The PDK used here is ASAP7 with modified .lib files: the timing, capacitance and power values were changed, while the .lef, .gds and wire RC files are unchanged. All results below are for the modified .lib, and differ from what the original PDK gives.

<file path="src/rtl/imem_loader.sv">
// ---------------------------------------------------------------------------
// imem_loader
//   Writer side of the instruction memory. A program arrives as a byte stream
//   (valid/ready): a 16-bit big-endian word count, that many 32-bit words sent
//   MSB first, then one checksum byte (XOR of all data bytes). Each assembled
//   word is written sequentially into the instruction memory write port. The
//   CPU is held in reset (cpu_rst) until a complete image with a matching
//   checksum has been loaded.
//
// Ports
//   clk          system clock, all logic on rising edge
//   rst          synchronous, active-high reset
//   start        1-cycle pulse, begins a load (honoured in IDLE/DONE/ERR only)
//   rx_data      incoming stream byte
//   rx_valid     rx_data valid
//   rx_ready     loader accepts a byte this cycle
//   imem_we      instruction memory write strobe (one cycle per word)
//   imem_addr    byte address of the word being written
//   imem_wdata   word being written
//   cpu_rst      processor reset, high until a successful load
//   busy         high while a load is in progress
//   done         image loaded and checksum good
//   error        load failed (oversized count or bad checksum)
//   words_loaded words written in the current/last load
// ---------------------------------------------------------------------------
module imem_loader #(
  parameter int          ADDR_WIDTH = 8,
  parameter logic [31:0] BASE_ADDR  = 32'h0
) (
  input  logic                  clk,
  input  logic                  rst,
  input  logic                  start,
  input  logic [7:0]            rx_data,
  input  logic                  rx_valid,
  output logic                  rx_ready,
  output logic                  imem_we,
  output logic [31:0]           imem_addr,
  output logic [31:0]           imem_wdata,
  output logic                  cpu_rst,
  output logic                  busy,
  output logic                  done,
  output logic                  error,
  output logic [ADDR_WIDTH:0]   words_loaded
);

  typedef enum logic [2:0] {
    S_IDLE,
    S_HDR0,
    S_HDR1,
    S_DATA,
    S_WRITE,
    S_CHK,
    S_DONE,
    S_ERR
  } state_t;

  // Largest image that fits the memory; compared at 17 bits so a 16-bit
  // count of 65535 can never alias.
  localparam logic [16:0] MAX_WORDS = 17'd1 << ADDR_WIDTH;

  state_t              state_reg;
  state_t              state_next;
  logic [15:0]         cnt_reg;
  logic [1:0]          byte_idx_reg;
  logic [31:0]         word_reg;
  logic [7:0]          acc_reg;
  logic [ADDR_WIDTH:0] words_loaded_reg;
  logic                rx_ready_reg;
  logic                imem_we_reg;
  logic [31:0]         imem_addr_reg;
  logic [31:0]         imem_wdata_reg;
  logic                cpu_rst_reg;
  logic                busy_reg;
  logic                done_reg;
  logic                error_reg;

  logic                accept;
  logic [31:0]         word_shift;
  logic [16:0]         hdr_cnt;
  logic [16:0]         wl_plus_one;

  // rx_ready_reg is decoded from the registered state, so a transfer is
  // only ever seen in a receiving state.
  assign accept      = rx_valid && rx_ready_reg;
  assign word_shift  = {word_reg[23:0], rx_data};
  assign hdr_cnt     = {1'b0, cnt_reg[15:8], rx_data};
  assign wl_plus_one = 17'(words_loaded_reg) + 17'd1;

  always_comb begin
    state_next = state_reg;
    case (state_reg)
      S_IDLE, S_DONE, S_ERR: begin
        if (start) state_next = S_HDR0;
      end
      S_HDR0: begin
        if (accept) state_next = S_HDR1;
      end
      S_HDR1: begin
        if (accept) begin
          if (hdr_cnt > MAX_WORDS)   state_next = S_ERR;
          else if (hdr_cnt == 17'd0) state_next = S_CHK;
          else                       state_next = S_DATA;
        end
      end
      S_DATA: begin
        if (accept && byte_idx_reg == 2'd3) state_next = S_WRITE;
      end
      S_WRITE: begin
        if (wl_plus_one == {1'b0, cnt_reg}) state_next = S_CHK;
        else                                state_next = S_DATA;
      end
      S_CHK: begin
        if (accept) state_next = (rx_data == acc_reg) ? S_DONE : S_ERR;
      end
      default: state_next = S_IDLE;
    endcase
  end

  always_ff @(posedge clk) begin
    if (rst) begin
      state_reg        <= S_IDLE;
      cnt_reg          <= 16'd0;
      byte_idx_reg     <= 2'd0;
      word_reg         <= 32'd0;
      acc_reg          <= 8'd0;
      words_loaded_reg <= '0;
      rx_ready_reg     <= 1'b0;
      imem_we_reg      <= 1'b0;
      imem_addr_reg    <= BASE_ADDR;
      imem_wdata_reg   <= 32'd0;
      cpu_rst_reg      <= 1'b1;
      busy_reg         <= 1'b0;
      done_reg         <= 1'b0;
      error_reg        <= 1'b0;
    end else begin
      state_reg <= state_next;

      // Outputs are decoded from the next state so they change on the same
      // edge as the state itself and come straight out of flops.
      rx_ready_reg <= (state_next == S_HDR0) || (state_next == S_HDR1) ||
                      (state_next == S_DATA) || (state_next == S_CHK);
      busy_reg     <= (state_next == S_HDR0) || (state_next == S_HDR1) ||
                      (state_next == S_DATA) || (state_next == S_WRITE) ||
                      (state_next == S_CHK);
      imem_we_reg  <= (state_next == S_WRITE);
      done_reg     <= (state_next == S_DONE);
      error_reg    <= (state_next == S_ERR);
      cpu_rst_reg  <= (state_next != S_DONE);

      case (state_reg)
        S_IDLE, S_DONE, S_ERR: begin
          if (start) begin
            words_loaded_reg <= '0;
            byte_idx_reg     <= 2'd0;
            acc_reg          <= 8'd0;
          end
        end
        S_HDR0: begin
          if (accept) cnt_reg[15:8] <= rx_data;
        end
        S_HDR1: begin
          if (accept) cnt_reg[7:0] <= rx_data;
        end
        S_DATA: begin
          if (accept) begin
            word_reg     <= word_shift;
            acc_reg      <= acc_reg ^ rx_data;
            byte_idx_reg <= byte_idx_reg + 2'd1;
            // Latch address and data on the 4th byte so they are stable for
            // the whole WRITE cycle.
            if (byte_idx_reg == 2'd3) begin
              imem_addr_reg  <= BASE_ADDR + (32'(words_loaded_reg) << 2);
              imem_wdata_reg <= word_shift;
            end
          end
        end
        S_WRITE: begin
          words_loaded_reg <= words_loaded_reg + 1'b1;
        end
        default: ;
      endcase
    end
  end

  assign rx_ready     = rx_ready_reg;
  assign imem_we      = imem_we_reg;
  assign imem_addr    = imem_addr_reg;
  assign imem_wdata   = imem_wdata_reg;
  assign cpu_rst      = cpu_rst_reg;
  assign busy         = busy_reg;
  assign done         = done_reg;
  assign error        = error_reg;
  assign words_loaded = words_loaded_reg;

endmodule

</file>
<file path="config.mk">
export PLATFORM = asap7
export DESIGN_NAME = imem_loader
export DESIGN_NICKNAME = d
export VERILOG_FILES = /design/src/rtl/imem_loader.sv
export SDC_FILE = /design/constraint.sdc
export NUM_CORES = 1
export LEC_CHECK = 0
export ABC_AREA = 1
export BC_NLDM_LIB_FILES = /design/modified/asap7sc7p5t_AO_RVT_FF_nldm_211120.lib /design/modified/asap7sc7p5t_INVBUF_RVT_FF_nldm_220122.lib /design/modified/asap7sc7p5t_OA_RVT_FF_nldm_211120.lib /design/modified/asap7sc7p5t_SIMPLE_RVT_FF_nldm_211120.lib /design/modified/asap7sc7p5t_SEQ_RVT_FF_nldm_220123.lib
export BUFFER_PORTS_ARGS = -buffer_cell BUFx2_ASAP7_75t_R
export CORE_MARGIN = 1
export CORE_UTILIZATION = 47
export CORNER = BC
export DETAILED_ROUTE_END_ITERATION = 8
export HOLD_SLACK_MARGIN = 3.0
export PLACE_DENSITY_LB_ADDON = 0.15
export SYNTH_ARGS = -nofsm -noshare
export SYNTH_HDL_FRONTEND = slang
export SYNTH_SLANG_ARGS = --single-unit
export TNS_END_PERCENT = 50
</file>
<file path="constraint.sdc">
# times in ps, capacitances in fF
create_clock -name clk -period 230 [get_ports clk]
set_clock_uncertainty 10 [all_clocks]
set_input_delay 23 -clock clk [delete_from_list [all_inputs] [get_ports clk]]
set_output_delay 23 -clock clk [all_outputs]
set_load 5 [all_outputs]
</file>
<file path="asap7_excerpts/config.mk">
# Excerpt of asap7/config.mk
# A value set with ?= is a default, which the design's own settings replace.
export DONT_USE_CELLS          = *x1p*_ASAP7* *xp*_ASAP7*
export DONT_USE_CELLS          += SDF* ICG*
export IO_PLACER_H             ?= M4
export IO_PLACER_V             ?= M5
export MIN_ROUTING_LAYER       ?= M2
export MIN_CLK_ROUTING_LAYER   ?= M4
export MAX_ROUTING_LAYER       ?= M7
</file>
<file path="asap7_excerpts/tech.lef">
# Excerpt of asap7/lef/asap7_tech_1x_201209.lef
LAYER M2
  TYPE ROUTING ;
  DIRECTION HORIZONTAL ;
  WIDTH 0.018 ;
  PITCH 0.045 0.036 ;
END M2
LAYER M3
  TYPE ROUTING ;
  DIRECTION VERTICAL ;
  PITCH 0.036 ;
  WIDTH 0.018 ;
END M3
LAYER M4
  TYPE ROUTING ;
  DIRECTION HORIZONTAL ;
  PITCH 0.048 ;
  WIDTH 0.024 ;
END M4
LAYER M5
  TYPE ROUTING ;
  DIRECTION VERTICAL ;
  PITCH 0.048 ;
  WIDTH 0.024 ;
END M5
LAYER M6
  TYPE ROUTING ;
  DIRECTION HORIZONTAL ;
  PITCH 0.064 ;
  WIDTH 0.032 ;
END M6
LAYER M7
  TYPE ROUTING ;
  DIRECTION VERTICAL ;
  PITCH 0.064 ;
  WIDTH 0.032 ;
  TYPE ROUTING ;
  DIRECTION VERTICAL ;
END M7
# Excerpt of asap7/lef/asap7sc7p5t_28_R_1x_220121a.lef
SITE asap7sc7p5t
  CLASS CORE ;
  SIZE 0.054 BY 0.270 ;
END asap7sc7p5t
</file>
<file path="asap7_excerpts/setRC.tcl">
# Excerpt of asap7/setRC.tcl
# Resistance in kohm and capacitance in fF, per um of wire. Final timing uses extracted values instead.
set_layer_rc -layer M2 -resistance 4.62311E-02 -capacitance 1.84542E-01
set_layer_rc -layer M3 -resistance 3.63251E-02 -capacitance 1.53955E-01
set_layer_rc -layer M4 -resistance 2.03083E-02 -capacitance 1.89434E-01
set_layer_rc -layer M5 -resistance 1.93005E-02 -capacitance 1.71593E-01
set_layer_rc -layer M6 -resistance 1.18619E-02 -capacitance 1.76146E-01
set_layer_rc -layer M7 -resistance 1.25311E-02 -capacitance 1.47030E-01
set_wire_rc -signal -resistance 3.23151E-02 -capacitance 1.73323E-01
set_wire_rc -clock -resistance 5.13971E-02 -capacitance 1.44549E-01
</file>
<file path="asap7_excerpts/modified/cells.lib">
/* modified .lib: these are not the original PDK's values */
/* An excerpt, not the whole library; the values are the modified ones that the flow read. It holds,
   for a selection of cell families, the type with the most instances after synthesis of run 1. Some
   cells of the worst setup path after synthesis of run 1 are included. Some of that path's arcs
   have their delay table, with only the index points near the path's slews and loads. Where several
   tables fit an arc's edges, the slowest sets its delay; tables that set no delay on this path are
   left out. The other tables are samples, cut to their first index points. All files have the units
   and conditions of the first. Everything else is left out. */
/* /design/modified/asap7sc7p5t_AO_RVT_FF_nldm_211120.lib (modified) */
library (asap7sc7p5t_AO_RVT_FF_nldm_211120) {
  delay_model : table_lookup;
  capacitive_load_unit (1,ff);
  leakage_power_unit : "1pW";
  time_unit : "1ps";
  voltage_unit : "1V";
  input_threshold_pct_fall : 50;
  input_threshold_pct_rise : 50;
  nom_voltage : 0.77;
  output_threshold_pct_fall : 50;
  output_threshold_pct_rise : 50;
  slew_lower_threshold_pct_fall : 10;
  slew_lower_threshold_pct_rise : 10;
  slew_upper_threshold_pct_fall : 90;
  slew_upper_threshold_pct_rise : 90;
  lu_table_template (delay_template_7x7_x1) {
    variable_1 : input_net_transition;
    variable_2 : total_output_net_capacitance;
  }
  power_lut_template (power_template_7x7_x1) {
    variable_1 : input_transition_time;
    variable_2 : total_output_net_capacitance;
  }
  cell (AO21x1_ASAP7_75t_R) {
    area : 0.08748;
    leakage_power () {
      value : 102.519;
    }
    pin (Y) {
      direction : output;
      function : "(A1 * A2) + (B)";
      internal_power () {
        related_pin : "B";
        when : "(!A1 * !A2)";
        rise_power (power_template_7x7_x1) {
          index_1 ("5, 10");
          index_2 ("0.72, 1.44, 2.88");
          values ( \
            "0.102142, 0.106947, 0.111114", \
            "0.0972372, 0.101191, 0.105504" \
          );
        }
      }
    }
    pin (A1) {
      direction : input;
      capacitance : 0.830811;
      rise_capacitance : 0.830811;
      fall_capacitance : 0.81954;
    }
    pin (A2) {
      direction : input;
      capacitance : 0.849792;
      rise_capacitance : 0.849792;
      fall_capacitance : 0.849561;
    }
    pin (B) {
      direction : input;
      capacitance : 0.85018;
      rise_capacitance : 0.839936;
      fall_capacitance : 0.85018;
    }
  }
  cell (AO21x2_ASAP7_75t_R) {
    area : 0.10206;
    pin (Y) {
      direction : output;
      function : "(A1 * A2) + (B)";
      timing () {
        related_pin : "B";
        timing_sense : positive_unate;
        timing_type : combinational;
        when : "(!A1 * A2)";
        cell_rise (delay_template_7x7_x1) {
          index_1 ("10, 20");
          index_2 ("1.44, 2.88");
          values ( \
            "9.91311, 11.5865", \
            "11.8225, 13.5163" \
          );
        }
      }
    }
    pin (A1) {
      direction : input;
      capacitance : 0.830311;
      rise_capacitance : 0.830311;
      fall_capacitance : 0.821295;
    }
    pin (A2) {
      direction : input;
      capacitance : 0.851648;
      rise_capacitance : 0.851546;
      fall_capacitance : 0.851648;
    }
    pin (B) {
      direction : input;
      capacitance : 0.851987;
      rise_capacitance : 0.842345;
      fall_capacitance : 0.851987;
    }
  }
}
/* /design/modified/asap7sc7p5t_INVBUF_RVT_FF_nldm_220122.lib (modified) */
library (asap7sc7p5t_INVBUF_RVT_FF_nldm_211120) {
  lu_table_template (delay_template_7x7_x1) {
    variable_1 : input_net_transition;
    variable_2 : total_output_net_capacitance;
  }
  cell (BUFx12f_ASAP7_75t_R) {
    area : 0.26244;
    pin (Y) {
      direction : output;
      function : "A";
      timing () {
        related_pin : "A";
        timing_sense : positive_unate;
        timing_type : combinational;
        cell_rise (delay_template_7x7_x1) {
          index_1 ("5, 10, 20");
          index_2 ("11.52, 23.04");
          values ( \
            "14.7192, 18.1913", \
            "16.357, 19.8261", \
            "19.0674, 22.5512" \
          );
        }
      }
    }
    pin (A) {
      direction : input;
      capacitance : 3.40829;
      rise_capacitance : 3.40829;
      fall_capacitance : 3.40195;
    }
  }
  cell (BUFx2_ASAP7_75t_R) {
    area : 0.0729;
    leakage_power () {
      value : 124.379;
    }
    pin (Y) {
      direction : output;
      function : "A";
    }
    pin (A) {
      direction : input;
      capacitance : 0.755925;
      rise_capacitance : 0.755925;
      fall_capacitance : 0.755485;
    }
  }
  cell (INVx1_ASAP7_75t_R) {
    area : 0.04374;
    leakage_power () {
      value : 44.358;
    }
    pin (Y) {
      direction : output;
      function : "!A";
    }
    pin (A) {
      direction : input;
      capacitance : 0.923017;
      rise_capacitance : 0.922965;
      fall_capacitance : 0.923017;
    }
  }
  cell (INVx4_ASAP7_75t_R) {
    area : 0.08748;
    pin (Y) {
      direction : output;
      function : "!A";
      timing () {
        related_pin : "A";
        timing_sense : negative_unate;
        timing_type : combinational;
        cell_rise (delay_template_7x7_x1) {
          index_1 ("20, 40");
          index_2 ("2.88, 5.76, 11.52");
          values ( \
            "6.86106, 9.31454, 13.0998", \
            "9.09232, 12.3336, 17.4297" \
          );
        }
      }
    }
    pin (A) {
      direction : input;
      capacitance : 3.50096;
      rise_capacitance : 3.50096;
      fall_capacitance : 3.49597;
    }
  }
}
/* /design/modified/asap7sc7p5t_OA_RVT_FF_nldm_211120.lib (modified) */
library (asap7sc7p5t_OA_RVT_FF_nldm_211120) {
  lu_table_template (delay_template_7x7_x1) {
    variable_1 : input_net_transition;
    variable_2 : total_output_net_capacitance;
  }
  cell (OA21x2_ASAP7_75t_R) {
    area : 0.10206;
    leakage_power () {
      value : 151.543;
    }
    pin (Y) {
      direction : output;
      function : "(A1 * B) + (A2 * B)";
      timing () {
        related_pin : "A1";
        timing_sense : positive_unate;
        timing_type : combinational;
        cell_rise (delay_template_7x7_x1) {
          index_1 ("5, 10");
          index_2 ("1.44, 2.88, 5.76");
          values ( \
            "13.5709, 15.7666, 19.5278", \
            "14.839, 17.0352, 20.7934" \
          );
        }
      }
    }
    pin (A1) {
      direction : input;
      capacitance : 0.896618;
      rise_capacitance : 0.884674;
      fall_capacitance : 0.896618;
    }
    pin (A2) {
      direction : input;
      capacitance : 0.94031;
      rise_capacitance : 0.94031;
      fall_capacitance : 0.94021;
    }
    pin (B) {
      direction : input;
      capacitance : 0.922665;
      rise_capacitance : 0.922665;
      fall_capacitance : 0.912415;
    }
  }
}
/* /design/modified/asap7sc7p5t_SIMPLE_RVT_FF_nldm_211120.lib (modified) */
library (asap7sc7p5t_SIMPLE_RVT_FF_nldm_250407) {
  lu_table_template (delay_template_7x7) {
    variable_1 : input_net_transition;
    variable_2 : total_output_net_capacitance;
  }
  power_lut_template (power_template_7x7) {
    variable_1 : input_transition_time;
    variable_2 : total_output_net_capacitance;
  }
  cell (AND2x2_ASAP7_75t_R) {
    area : 0.08748;
    cell_leakage_power : 134.343;
    leakage_power () {
      value : 134.343;
    }
    pin (Y) {
      direction : output;
      function : "(A * B)";
    }
    pin (A) {
      direction : input;
      capacitance : 0.672977;
      rise_capacitance : 0.672977;
      fall_capacitance : 0.659541;
    }
    pin (B) {
      direction : input;
      capacitance : 0.686643;
      rise_capacitance : 0.685605;
      fall_capacitance : 0.686643;
    }
  }
  cell (AND2x4_ASAP7_75t_R) {
    area : 0.1458;
    pin (Y) {
      direction : output;
      function : "(A * B)";
      timing () {
        related_pin : "A";
        timing_sense : positive_unate;
        timing_type : combinational;
        cell_fall (delay_template_7x7) {
          index_1 ("20, 40, 80");
          index_2 ("11.52, 23.04, 46.08");
          values ( \
            "27.3525, 34.8877, 49.5219", \
            "33.069, 40.6724, 55.3037", \
            "41.2655, 48.9594, 63.6307" \
          );
        }
      }
    }
    pin (A) {
      direction : input;
      capacitance : 1.34267;
      rise_capacitance : 1.34267;
      fall_capacitance : 1.31576;
    }
    pin (B) {
      direction : input;
      capacitance : 1.29389;
      rise_capacitance : 1.29159;
      fall_capacitance : 1.29389;
    }
  }
  cell (NAND2x1_ASAP7_75t_R) {
    area : 0.08748;
    cell_leakage_power : 129.981;
    leakage_power () {
      value : 129.981;
    }
    pin (Y) {
      direction : output;
      function : "(!A) + (!B)";
      internal_power () {
        related_pin : "B";
        rise_power (power_template_7x7) {
          index_1 ("5, 10, 20");
          index_2 ("0.72, 1.44, 2.88");
          values ( \
            "0.217553, 0.237856, 0.256433", \
            "0.198421, 0.216036, 0.236525", \
            "0.191658, 0.202196, 0.216333" \
          );
        }
      }
    }
    pin (A) {
      direction : input;
      capacitance : 1.11135;
      rise_capacitance : 1.11135;
      fall_capacitance : 1.07667;
    }
    pin (B) {
      direction : input;
      capacitance : 1.11297;
      rise_capacitance : 1.11131;
      fall_capacitance : 1.11297;
    }
  }
  cell (NAND2x2_ASAP7_75t_R) {
    area : 0.1458;
    pin (Y) {
      direction : output;
      function : "(!A) + (!B)";
      timing () {
        related_pin : "B";
        timing_sense : negative_unate;
        timing_type : combinational;
        cell_rise (delay_template_7x7) {
          index_1 ("5, 10");
          index_2 ("1.44, 2.88, 5.76");
          values ( \
            "3.99581, 5.31877, 7.83285", \
            "4.99147, 6.3264, 8.85245" \
          );
        }
      }
    }
    pin (A) {
      direction : input;
      capacitance : 2.16206;
      rise_capacitance : 2.16206;
      fall_capacitance : 2.09728;
    }
    pin (B) {
      direction : input;
      capacitance : 2.28841;
      rise_capacitance : 2.28449;
      fall_capacitance : 2.28841;
    }
  }
  cell (NOR2x1_ASAP7_75t_R) {
    area : 0.08748;
    cell_leakage_power : 44.4967;
    leakage_power () {
      value : 44.4967;
    }
    pin (Y) {
      direction : output;
      function : "(!A * !B)";
    }
    pin (A) {
      direction : input;
      capacitance : 1.35091;
      rise_capacitance : 1.30541;
      fall_capacitance : 1.35091;
    }
    pin (B) {
      direction : input;
      capacitance : 1.3692;
      rise_capacitance : 1.3692;
      fall_capacitance : 1.36677;
    }
  }
  cell (NOR2x2_ASAP7_75t_R) {
    area : 0.1458;
    pin (Y) {
      direction : output;
      function : "(!A * !B)";
      timing () {
        related_pin : "B";
        timing_sense : negative_unate;
        timing_type : combinational;
        cell_fall (delay_template_7x7) {
          index_1 ("10, 20, 40");
          index_2 ("2.88, 5.76");
          values ( \
            "9.92167, 13.7287", \
            "12.4772, 17.0065", \
            "15.8221, 21.7435" \
          );
        }
      }
    }
    pin (A) {
      direction : input;
      capacitance : 2.6143;
      rise_capacitance : 2.52809;
      fall_capacitance : 2.6143;
    }
    pin (B) {
      direction : input;
      capacitance : 2.76096;
      rise_capacitance : 2.76096;
      fall_capacitance : 2.75573;
    }
  }
  cell (OR4x1_ASAP7_75t_R) {
    area : 0.10206;
    cell_leakage_power : 70.3388;
    leakage_power () {
      value : 70.3388;
    }
    pin (Y) {
      direction : output;
      function : "(A) + (B) + (C) + (D)";
      timing () {
        related_pin : "A";
        timing_sense : positive_unate;
        timing_type : combinational;
        cell_rise (delay_template_7x7) {
          index_1 ("5, 10, 20");
          index_2 ("0.72, 1.44");
          values ( \
            "6.54492, 7.89626", \
            "7.48007, 8.83305", \
            "8.76915, 10.1491" \
          );
        }
      }
    }
    pin (A) {
      direction : input;
      capacitance : 0.670069;
      rise_capacitance : 0.670069;
      fall_capacitance : 0.668488;
    }
    pin (B) {
      direction : input;
      capacitance : 0.625918;
      rise_capacitance : 0.614187;
      fall_capacitance : 0.625918;
    }
    pin (C) {
      direction : input;
      capacitance : 0.624581;
      rise_capacitance : 0.611659;
      fall_capacitance : 0.624581;
    }
    pin (D) {
      direction : input;
      capacitance : 0.643052;
      rise_capacitance : 0.629003;
      fall_capacitance : 0.643052;
    }
  }
  cell (TIELOx1_ASAP7_75t_R) {
    area : 0.04374;
    cell_leakage_power : 2.12198;
    leakage_power () {
      value : 2.12198;
    }
    pin (L) {
      direction : output;
      function : "0";
    }
  }
  cell (XOR2x2_ASAP7_75t_R) {
    area : 0.16038;
    cell_leakage_power : 231.848;
    leakage_power () {
      value : 231.848;
    }
    pin (Y) {
      direction : output;
      function : "(A * !B) + (!A * B)";
      timing () {
        related_pin : "A";
        timing_sense : non_unate;
        timing_type : combinational;
        cell_rise (delay_template_7x7) {
          index_1 ("5, 10, 20");
          index_2 ("1.44, 2.88, 5.76");
          values ( \
            "15.0214, 16.7025, 19.5644", \
            "15.9756, 17.6594, 20.5206", \
            "17.635, 19.3203, 22.1833" \
          );
        }
      }
    }
    pin (A) {
      direction : input;
      capacitance : 1.01574;
      rise_capacitance : 0.937093;
      fall_capacitance : 1.01574;
    }
    pin (B) {
      direction : input;
      capacitance : 1.10337;
      rise_capacitance : 1.10337;
      fall_capacitance : 1.0967;
    }
  }
}
/* /design/modified/asap7sc7p5t_SEQ_RVT_FF_nldm_220123.lib (modified) */
library (asap7sc7p5t_SEQ_RVT_FF_nldm_220123) {
  lu_table_template (delay_template_7x7) {
    variable_1 : input_net_transition;
    variable_2 : total_output_net_capacitance;
  }
  power_lut_template (passive_power_template_7x1) {
    variable_1 : input_transition_time;
  }
  cell (DFFHQNx1_ASAP7_75t_R) {
    area : 0.2916;
    leakage_power () {
      value : 168.782;
    }
    pin (QN) {
      direction : output;
      function : "IQN";
      timing () {
        related_pin : "CLK";
        timing_sense : non_unate;
        timing_type : rising_edge;
        cell_rise (delay_template_7x7) {
          index_1 ("5, 10");
          index_2 ("2.88, 5.76");
          values ( \
            "25.5197, 30.9897", \
            "26.4433, 31.9256" \
          );
        }
      }
    }
    pin (CLK) {
      direction : input;
      capacitance : 0.636852;
      rise_capacitance : 0.631288;
      fall_capacitance : 0.636852;
      internal_power () {
        when : "(!D * !QN)";
        fall_power (passive_power_template_7x1) {
          index_1 ("5, 10, 20");
          values ( \
            "0.620447, 0.615439, 0.610982" \
          );
        }
      }
    }
    pin (D) {
      direction : input;
      capacitance : 0.758047;
      rise_capacitance : 0.758047;
      fall_capacitance : 0.755492;
    }
    ff (IQN,IQNN) {
      clocked_on : "CLK";
      next_state : "!D";
    }
  }
}
</file>
Results with the modified .lib:
======== Use of the excerpt's cells after synthesis of run 1 ========
instances and area
  cell type                      number  area of all instances (µm²)
  DFFHQNx1                       109     31.784
  INVx1                          82      3.587
  AO21x1                         63      5.511
  NAND2x1                        55      4.811
  BUFx2                          40      2.916
  OA21x2                         30      3.062
  XOR2x2                         21      3.368
  OR4x1                          11      1.123
  AND2x2                         9       0.787
  NOR2x1                         4       0.350
  BUFx12f                        3       0.787
  NAND2x2                        3       0.437
  AND2x4                         1       0.146
  NOR2x2                         1       0.146
  AO21x2                         1       0.102
  INVx4                          1       0.087
  TIELOx1                        1       0.044
  types not in the excerpt (16)  122     14.011
  total                          557     73.060

======== Slew, load and delay along the worst setup path after synthesis of run 1 ========
No wires, ideal clock.
start of the path
  path kind ............................... register to register
  launch clock arrival .................... 0.0 ps
arcs
  cell type  timing arc  edge in and out  input transition (ps)  output load (fF)  arc delay (ps)
  DFFHQNx1   CLK to QN   rise to rise     0.0                    5.47              29.5
  INVx2      A to Y      rise to fall     24.2                   2.29              7.5
  NAND2x2    B to Y      fall to rise     9.1                    2.89              6.2
  INVx2      A to Y      rise to fall     10.4                   4.07              7.6
  NAND2x2    B to Y      fall to rise     9.9                    5.41              8.5
  NOR2x2     B to Y      rise to fall     14.2                   5.43              14.6
  AND2x4     A to Y      fall to fall     23.0                   12.23             28.7
  INVx4      A to Y      fall to rise     20.1                   5.87              9.4
  BUFx12f    A to Y      rise to rise     11.4                   14.18             17.5
  AND3x1     A to Y      rise to rise     13.0                   0.84              20.0
  AO21x2     B to Y      rise to rise     11.1                   0.76              9.3
end of the path
  data arrival time ....................... 158.8 ps
  required time ........................... 211.1 ps
  setup slack ............................. 52.2 ps

Results with the modified .lib:
==> results of run 1 <==
## how the worst min path moves through the flow
| stage | cells after the start | slack (ps) | to | start |
|---|---|---|---|---|
| floorplan | 1 | 12 | word_reg[16] | word_reg[16] |
| global placement | 1 | 13 | word_reg[22] | word_reg[22] |
| detailed placement | 1 | 13 | word_reg[22] | word_reg[22] |
| CTS | 5 | 5 | acc_reg[4] | rx_data[4] |
| global route | 5 | 4 | acc_reg[4] | rx_data[4] |
| finish | 5 | 6 | acc_reg[4] | rx_data[4] |
## repair_timing
action	in CTS	in global routing
gates resized for setup	0	0
hold buffers	20	0
endpoints found under the hold margin	43	0
## layout by cell type (no fill, tap or decap), types with 9 or more instances in the layout
cell	count
AND2x2	9
OA21x2	30
BUFx2	87
OA211x2	22
AO21x1	63
AOI21x1	52
TIELOx1	23
DFFHQNx1	109
INVx1	82
OR4x1	11
NAND2x1	55
BUFx4	9
XOR2x2	21
## layer usage
metal,routed length (µm),GRT usage (%),vias up
M2,567,19.2,2429
M3,631,15.5,218
M7,0,0,-
M4,115,2.38,56
M1,-,-,1928
M6,0,0,0
M5,44,2.69,0
## cell type report
class / instances / area (µm²)
Fill cell: 807 / 69.2
Multi-Input combinational cell: 308 / 32.9
Sequential cell: 109 / 31.8
Timing Repair Buffer: 97 / 7.51
Inverter: 90 / 4.08
Tap cell: 90 / 2.62
Clock buffer: 12 / 1.44
Tie cell: 23 / 1.01
Clock inverter: 4 / 0.335
## through the flow
step                      hold slack (ps)  util (%)
after global routing                 3.59      54.1
after floorplan                      12.3         -
final                                5.82      54.1
after CTS                            4.84      54.1
after detailed placement             13.0      52.0
after global placement               12.8      52.0
## worst min-delay path, cell delays in order
cell	delay, ps
BUFx2	11
BUFx2	17
XOR2x2	12
OAI22x1	5
AND2x2	15
## logic make-up (layout without fill, tap and decap cells)
| kind of cell | after synthesis | after routing | synth area share, % |
|---|---|---|---|
| AND/OR/NAND/NOR | 102 | 102 | 13.3 |
| flip-flops | 109 | 109 | 43.5 |
| other | 1 | 23 | 0.0599 |
| AO/OA/AOI/OAI | 181 | 181 | 26.2 |
| XOR/XNOR | 25 | 25 | 5.49 |
| buffers and inverters | 139 | 203 | 11.4 |
## power by group
part	switching (mW)	total (mW)	internal, mW
sequential	0.0219	0.651	0.629
clock	0.288	0.443	0.155
combinational	0.166	0.261	0.0946
total	0.476	1.36	0.879
==> impl_metrics.csv, run 1 <==
group,metric,value,unit
outcome,status,"completed",
yosys,synth_most_common_cell,"DFFHQNx1",
detailed_routing,wirelength,1360,µm
sta,layout_min_cycle_time,202,ps
pwr,ir_worst_vdd,0.00434,V
yosys,ys_ff_latch,109,
critical_path,worstPathArrival,244,ps
die,dieWidth,14.5,µm
sta,finalWorstSetupSlack,28.1,ps
detailed_routing,ant_nets,0,
yosys,netlist_area,73.1,µm²
placement,placedCellCount,697,
die,die_area,209,µm²
clock_tree,cts_max_path_buffers,2,
die,die_h,14.5,µm
sta,fin_crit_sh,87.8,%
sta,worstMarginPinSlew,84.1,ps
placement,gp_congestion,0.529,
pwr,total_power,1.36,mW
critical_path,reg2reg_slack,28,ps
clock_tree,ctsRootBufferMaster,"BUFx4",
detailed_routing,vias,4631,
critical_path,critPathTopFamily,"simple AND/OR/NAND/NOR gates",
sta,slew_headroom,73.7,%
clock_tree,cts_sinks,109,
critical_path,cp-startpoint,"state_reg[1]",
critical_path,cp_max_fo,20,
detailed_routing,drt-initial-drc-count,78,
grt,grt_pass1_vias,4430,
yosys,synth_cell_type_count,33,
detailed_routing,viasPerCell,6.32,
placement,hpwlAfterDp,972,µm
pwr,p_per_area,16600,nW/µm²
detailed_routing,wl_per_cell,1.85,µm
yosys,synth_cells,557,
critical_path,setup.worst_path.class,"register to register",
critical_path,ff2ff_path_depth,9,
clock_tree,clk_latency,58,ps
critical_path,crit_path_top_delay_cell,"DFFHQNx1",
clock_tree,cts_made_buffers,9,
sta,setup_viol,0,
grt,grt_pass1_wl,2170,µm
clock_tree,h-tree-depth,3,
cells_and_area,nets,650,
cells_and_area,layoutNonFillerInstCount,733,
detailed_routing,drc_errors,0,
yosys,avgSynthCellArea,0.131,µm²
critical_path,r2r_start,"state_reg[1]",
placement,io_buffers,67,
critical_path,end_kind,"register",
detailed_routing,dr.pass1.iters,3,
job,drv_cap,0,
die,num_rows,45,
sta,hold_violations,0,
sta,rsz0062_at_grt,"false",
die,ioPinCount,91,
sta,fmax,4950,MHz
critical_path,path_depth,9,
yosys,ys_top_cells_by_count,"DFFHQNx1 (109), INVx1 (82), AO21x1 (63)",
sta,timing.setup.tns,0,ps
placement,dpl_worst_slack,33.9,ps
yosys,ys_async_sr_fraction,0,%
cells_and_area,largest_reg_flops,32,
cells_and_area,drive_above_1_share,33.4,%
worst_hold_path,hp-class,"primary input to register",
clock_tree,cts_tree,"built",
critical_path,path_cells,"INVx2 -> NAND2x2 -> INVx2 -> NAND2x2 -> NOR2x2 -> AND2x4 -> INVx4 -> AND3x1 -> AO21x1",
yosys,synth_top_area_share,43.5,%
die,initial_core_util,48.4,%
critical_path,crit_end,"imem_wdata[6]",
critical_path,reg2reg_to,"imem_wdata[6]",
grt,grt_overflow,0,
grt,groute.usage.overall,8.12,%
yosys,ys.warnings.count,1,
placement,dpl_cell_area,78.4,µm²
cells_and_area,syn2layout_area_growth,11.8,%
yosys,ys.flop_type,"DFFHQNx1",
clock_tree,post_cts.repair.setup_buffers,0,
sta,final_max_slew_viol_count,0,
yosys,synth_top_cell_by_area,"DFFHQNx1",
critical_path,slowest_delay,34,ps
cells_and_area,diodes,0,
cells_and_area,fin_area,81.7,µm²
critical_path,timing.critical_path.buf_inv,3,
die,core-area,151,µm²
pwr,leakage,67.1,nW
yosys,yosysSeqAreaShare,43.5,%
grt,grt_max_degree,53,
critical_path,required,272,ps
clock_tree,path_clk_slew,28,ps
critical_path,cp-start-kind,"register",
yosys,yosys-top-cells-area,"DFFHQNx1 (44%), AOI21x1 (8.3%), AO21x1 (7.5%), NAND2x1 (6.6%), INVx1 (4.9%)",
Note: power is estimated with default switching activity, not from simulation.
==> run 2: changes to the inputs <==
PLACE_DENSITY_LB_ADDON = 0.05   (was 0.15)
Results with the modified .lib:
==> impl_metrics.csv, run 2 (synthesis gave the netlist of run 1 again) <==
group,metric,value,unit
cells_and_area,largest_reg_flops,32,
grt,grt_overflow,0,
detailed_routing,dr_wl_m4,113,µm
die,die_h,14.5,µm
clock_tree,cts_max_path_buffers,2,
job,drv_cap,0,
die,num_rows,45,
critical_path,timing.critical_path.buf_inv,3,
placement,dpl_cell_area,78.4,µm²
cells_and_area,layoutNonFillerInstCount,733,
grt,grt_pass1_vias,4464,
critical_path,slowest_delay,34,ps
pwr,p_seq_share,49.2,%
die,ioPinCount,91,
sta,fmax,5050,MHz
critical_path,required,272,ps
detailed_routing,drt-m2-wl,584,µm
critical_path,crit_path_top_delay_cell,"DFFHQNx1",
sta,fin_crit_sh,86.0,%
die,die_area,209,µm²
clock_tree,post_cts.repair.setup_buffers,0,
placement,io_buffers,67,
sta,timing.setup.tns,0,ps
die,core-area,151,µm²
outcome,status,"completed",
placement,gp_congestion,0.537,
sta,setup_viol,0,
worst_hold_path,hp-class,"primary input to register",
die,dieWidth,14.5,µm
pwr,ir_worst_vdd,0.00452,V
pwr,total_power,1.32,mW
critical_path,reg2reg_slack,32,ps
grt,groute.usage.overall,8.28,%
grt,grt_pass1_wl,2210,µm
cells_and_area,final_common_cell,"DFFHQNx1",
pwr,p_per_area,16200,nW/µm²
cells_and_area,nets,650,
sta,slew_headroom,74.2,%
clock_tree,cts_made_buffers,9,
clock_tree,ctsRootBufferMaster,"BUFx4",
clock_tree,cts_sinks,109,
critical_path,cp-start-kind,"register",
cells_and_area,diodes,0,
sta,worstMarginPinSlew,82.5,ps
sta,final_max_slew_viol_count,0,
detailed_routing,drt-initial-drc-count,87,
detailed_routing,dr.pass1.iters,3,
detailed_routing,viasPerCell,6.44,
placement,placedCellCount,698,
detailed_routing,wirelength,1380,µm
detailed_routing,drc_errors,0,
critical_path,cp_max_fo,34,
detailed_routing,ant_nets,0,
critical_path,critPathTopFamily,"simple AND/OR/NAND/NOR gates",
detailed_routing,m3WireLength,646,µm
placement,hpwlAfterDp,1000,µm
cells_and_area,drive_above_1_share,33.4,%
pwr,p_comb_share,19.7,%
sta,hold_violations,0,
clock_tree,cts_tree,"built",
clock_tree,cts_resized,0,
critical_path,setup.worst_path.class,"register to register",
sta,rsz0062_at_grt,"false",
critical_path,path_cells,"INVx2 -> NAND2x2 -> INVx2 -> NAND2x2 -> NOR2x2 -> AND2x4 -> BUFx6f -> OA21x2 -> OA21x2",
pwr,leakage,66.3,nW
cells_and_area,fin_area,81.5,µm²
pwr,internal-power,0.834,mW
clock_tree,holdBufCountCts,18,
grt,grt_max_degree,53,
cells_and_area,most-common-layout-cells,"DFFHQNx1 (109), BUFx2 (87), INVx1 (82)",
cells_and_area,syn2layout_area_growth,11.6,%
pwr,power.switching,0.489,mW
pwr,switching_share,37.0,%
die,initial_core_util,48.4,%
cells_and_area,final_core_util,54.0,%
detailed_routing,vias,4721,
detailed_routing,wl_per_cell,1.89,µm
clock_tree,clk_latency,59,ps
critical_path,worstPathArrival,240,ps
clock_tree,path_clk_slew,30,ps
critical_path,end_kind,"register",
clock_tree,h-tree-depth,3,
sta,layout_min_cycle_time,198,ps
pwr,p_clk_share,31.0,%
[run 2: cell types whose count changed in the layout (fill, tap and decap cells not counted)]
cell	previous run	this run
BUFx3	5	8
BUFx6f	5	3
BUFx8	3	0
CKINVDCx5p33	0	1
INVx3	2	3
[run 2: area by class of cell]
| cell class | count | area [µm²] |
|---|---|---|
| fillers | 829 | 69.4 |
| flip-flops and latches | 109 | 31.8 |
| multi-input cells | 308 | 32.9 |
| inverters | 90 | 4.08 |
| clock buffers | 10 | 0.991 |
| tie cells | 23 | 1.01 |
| clock inverters | 6 | 0.729 |
| repair buffers | 97 | 7.41 |
| well taps | 90 | 2.62 |
[run 2: final timing paths]
check / startpoint / endpoint / cells past startpoint
max reg2reg: state_reg[1] / imem_addr[2] / 9
min reg2reg: word_reg[15] / word_reg[23] / 1
min: rx_data[4] / acc_reg[4] / 5
max: state_reg[1] / imem_addr[2] / 9
[run 2: per-layer routing]
layer	up-vias	track usage, %	part of all wire (%)
M3	219	15.8	47
M6	0	0	0
M4	51	2.47	8.2
M2	2523	19.4	42
M1	1928	-	-
M5	0	2.73	2.9
M7	-	0	0
[run 2: power by group through the flow]
stage                     registers, mW  logic (mW)  clock network (mW)
after floorplan                   0.674       0.229                   0
after global placement            0.676       0.252                   0
after detailed placement          0.676       0.253                   0
after CTS                         0.652       0.261               0.418
after global routing              0.653       0.271               0.437
final                             0.652       0.261               0.411
[run 2: worst reg2reg max path: stages (launching register included)]
cell and delay, ps:
DFFHQNx1 34, INVx2 9, NAND2x2 6, INVx2 8, NAND2x2 8, NOR2x2 15, AND2x4 23, BUFx6f 24
OA21x2 42, OA21x2 14
[run 2: per-stage QoR]
step	worst slack (ps)	hold WS [ps]
after floorplan	52.2	12.3
after global placement	43.9	12.8
after detailed placement	39.9	13.2
after CTS	40.5	3.19
after global routing	29.9	3.84
final	32.1	4.69
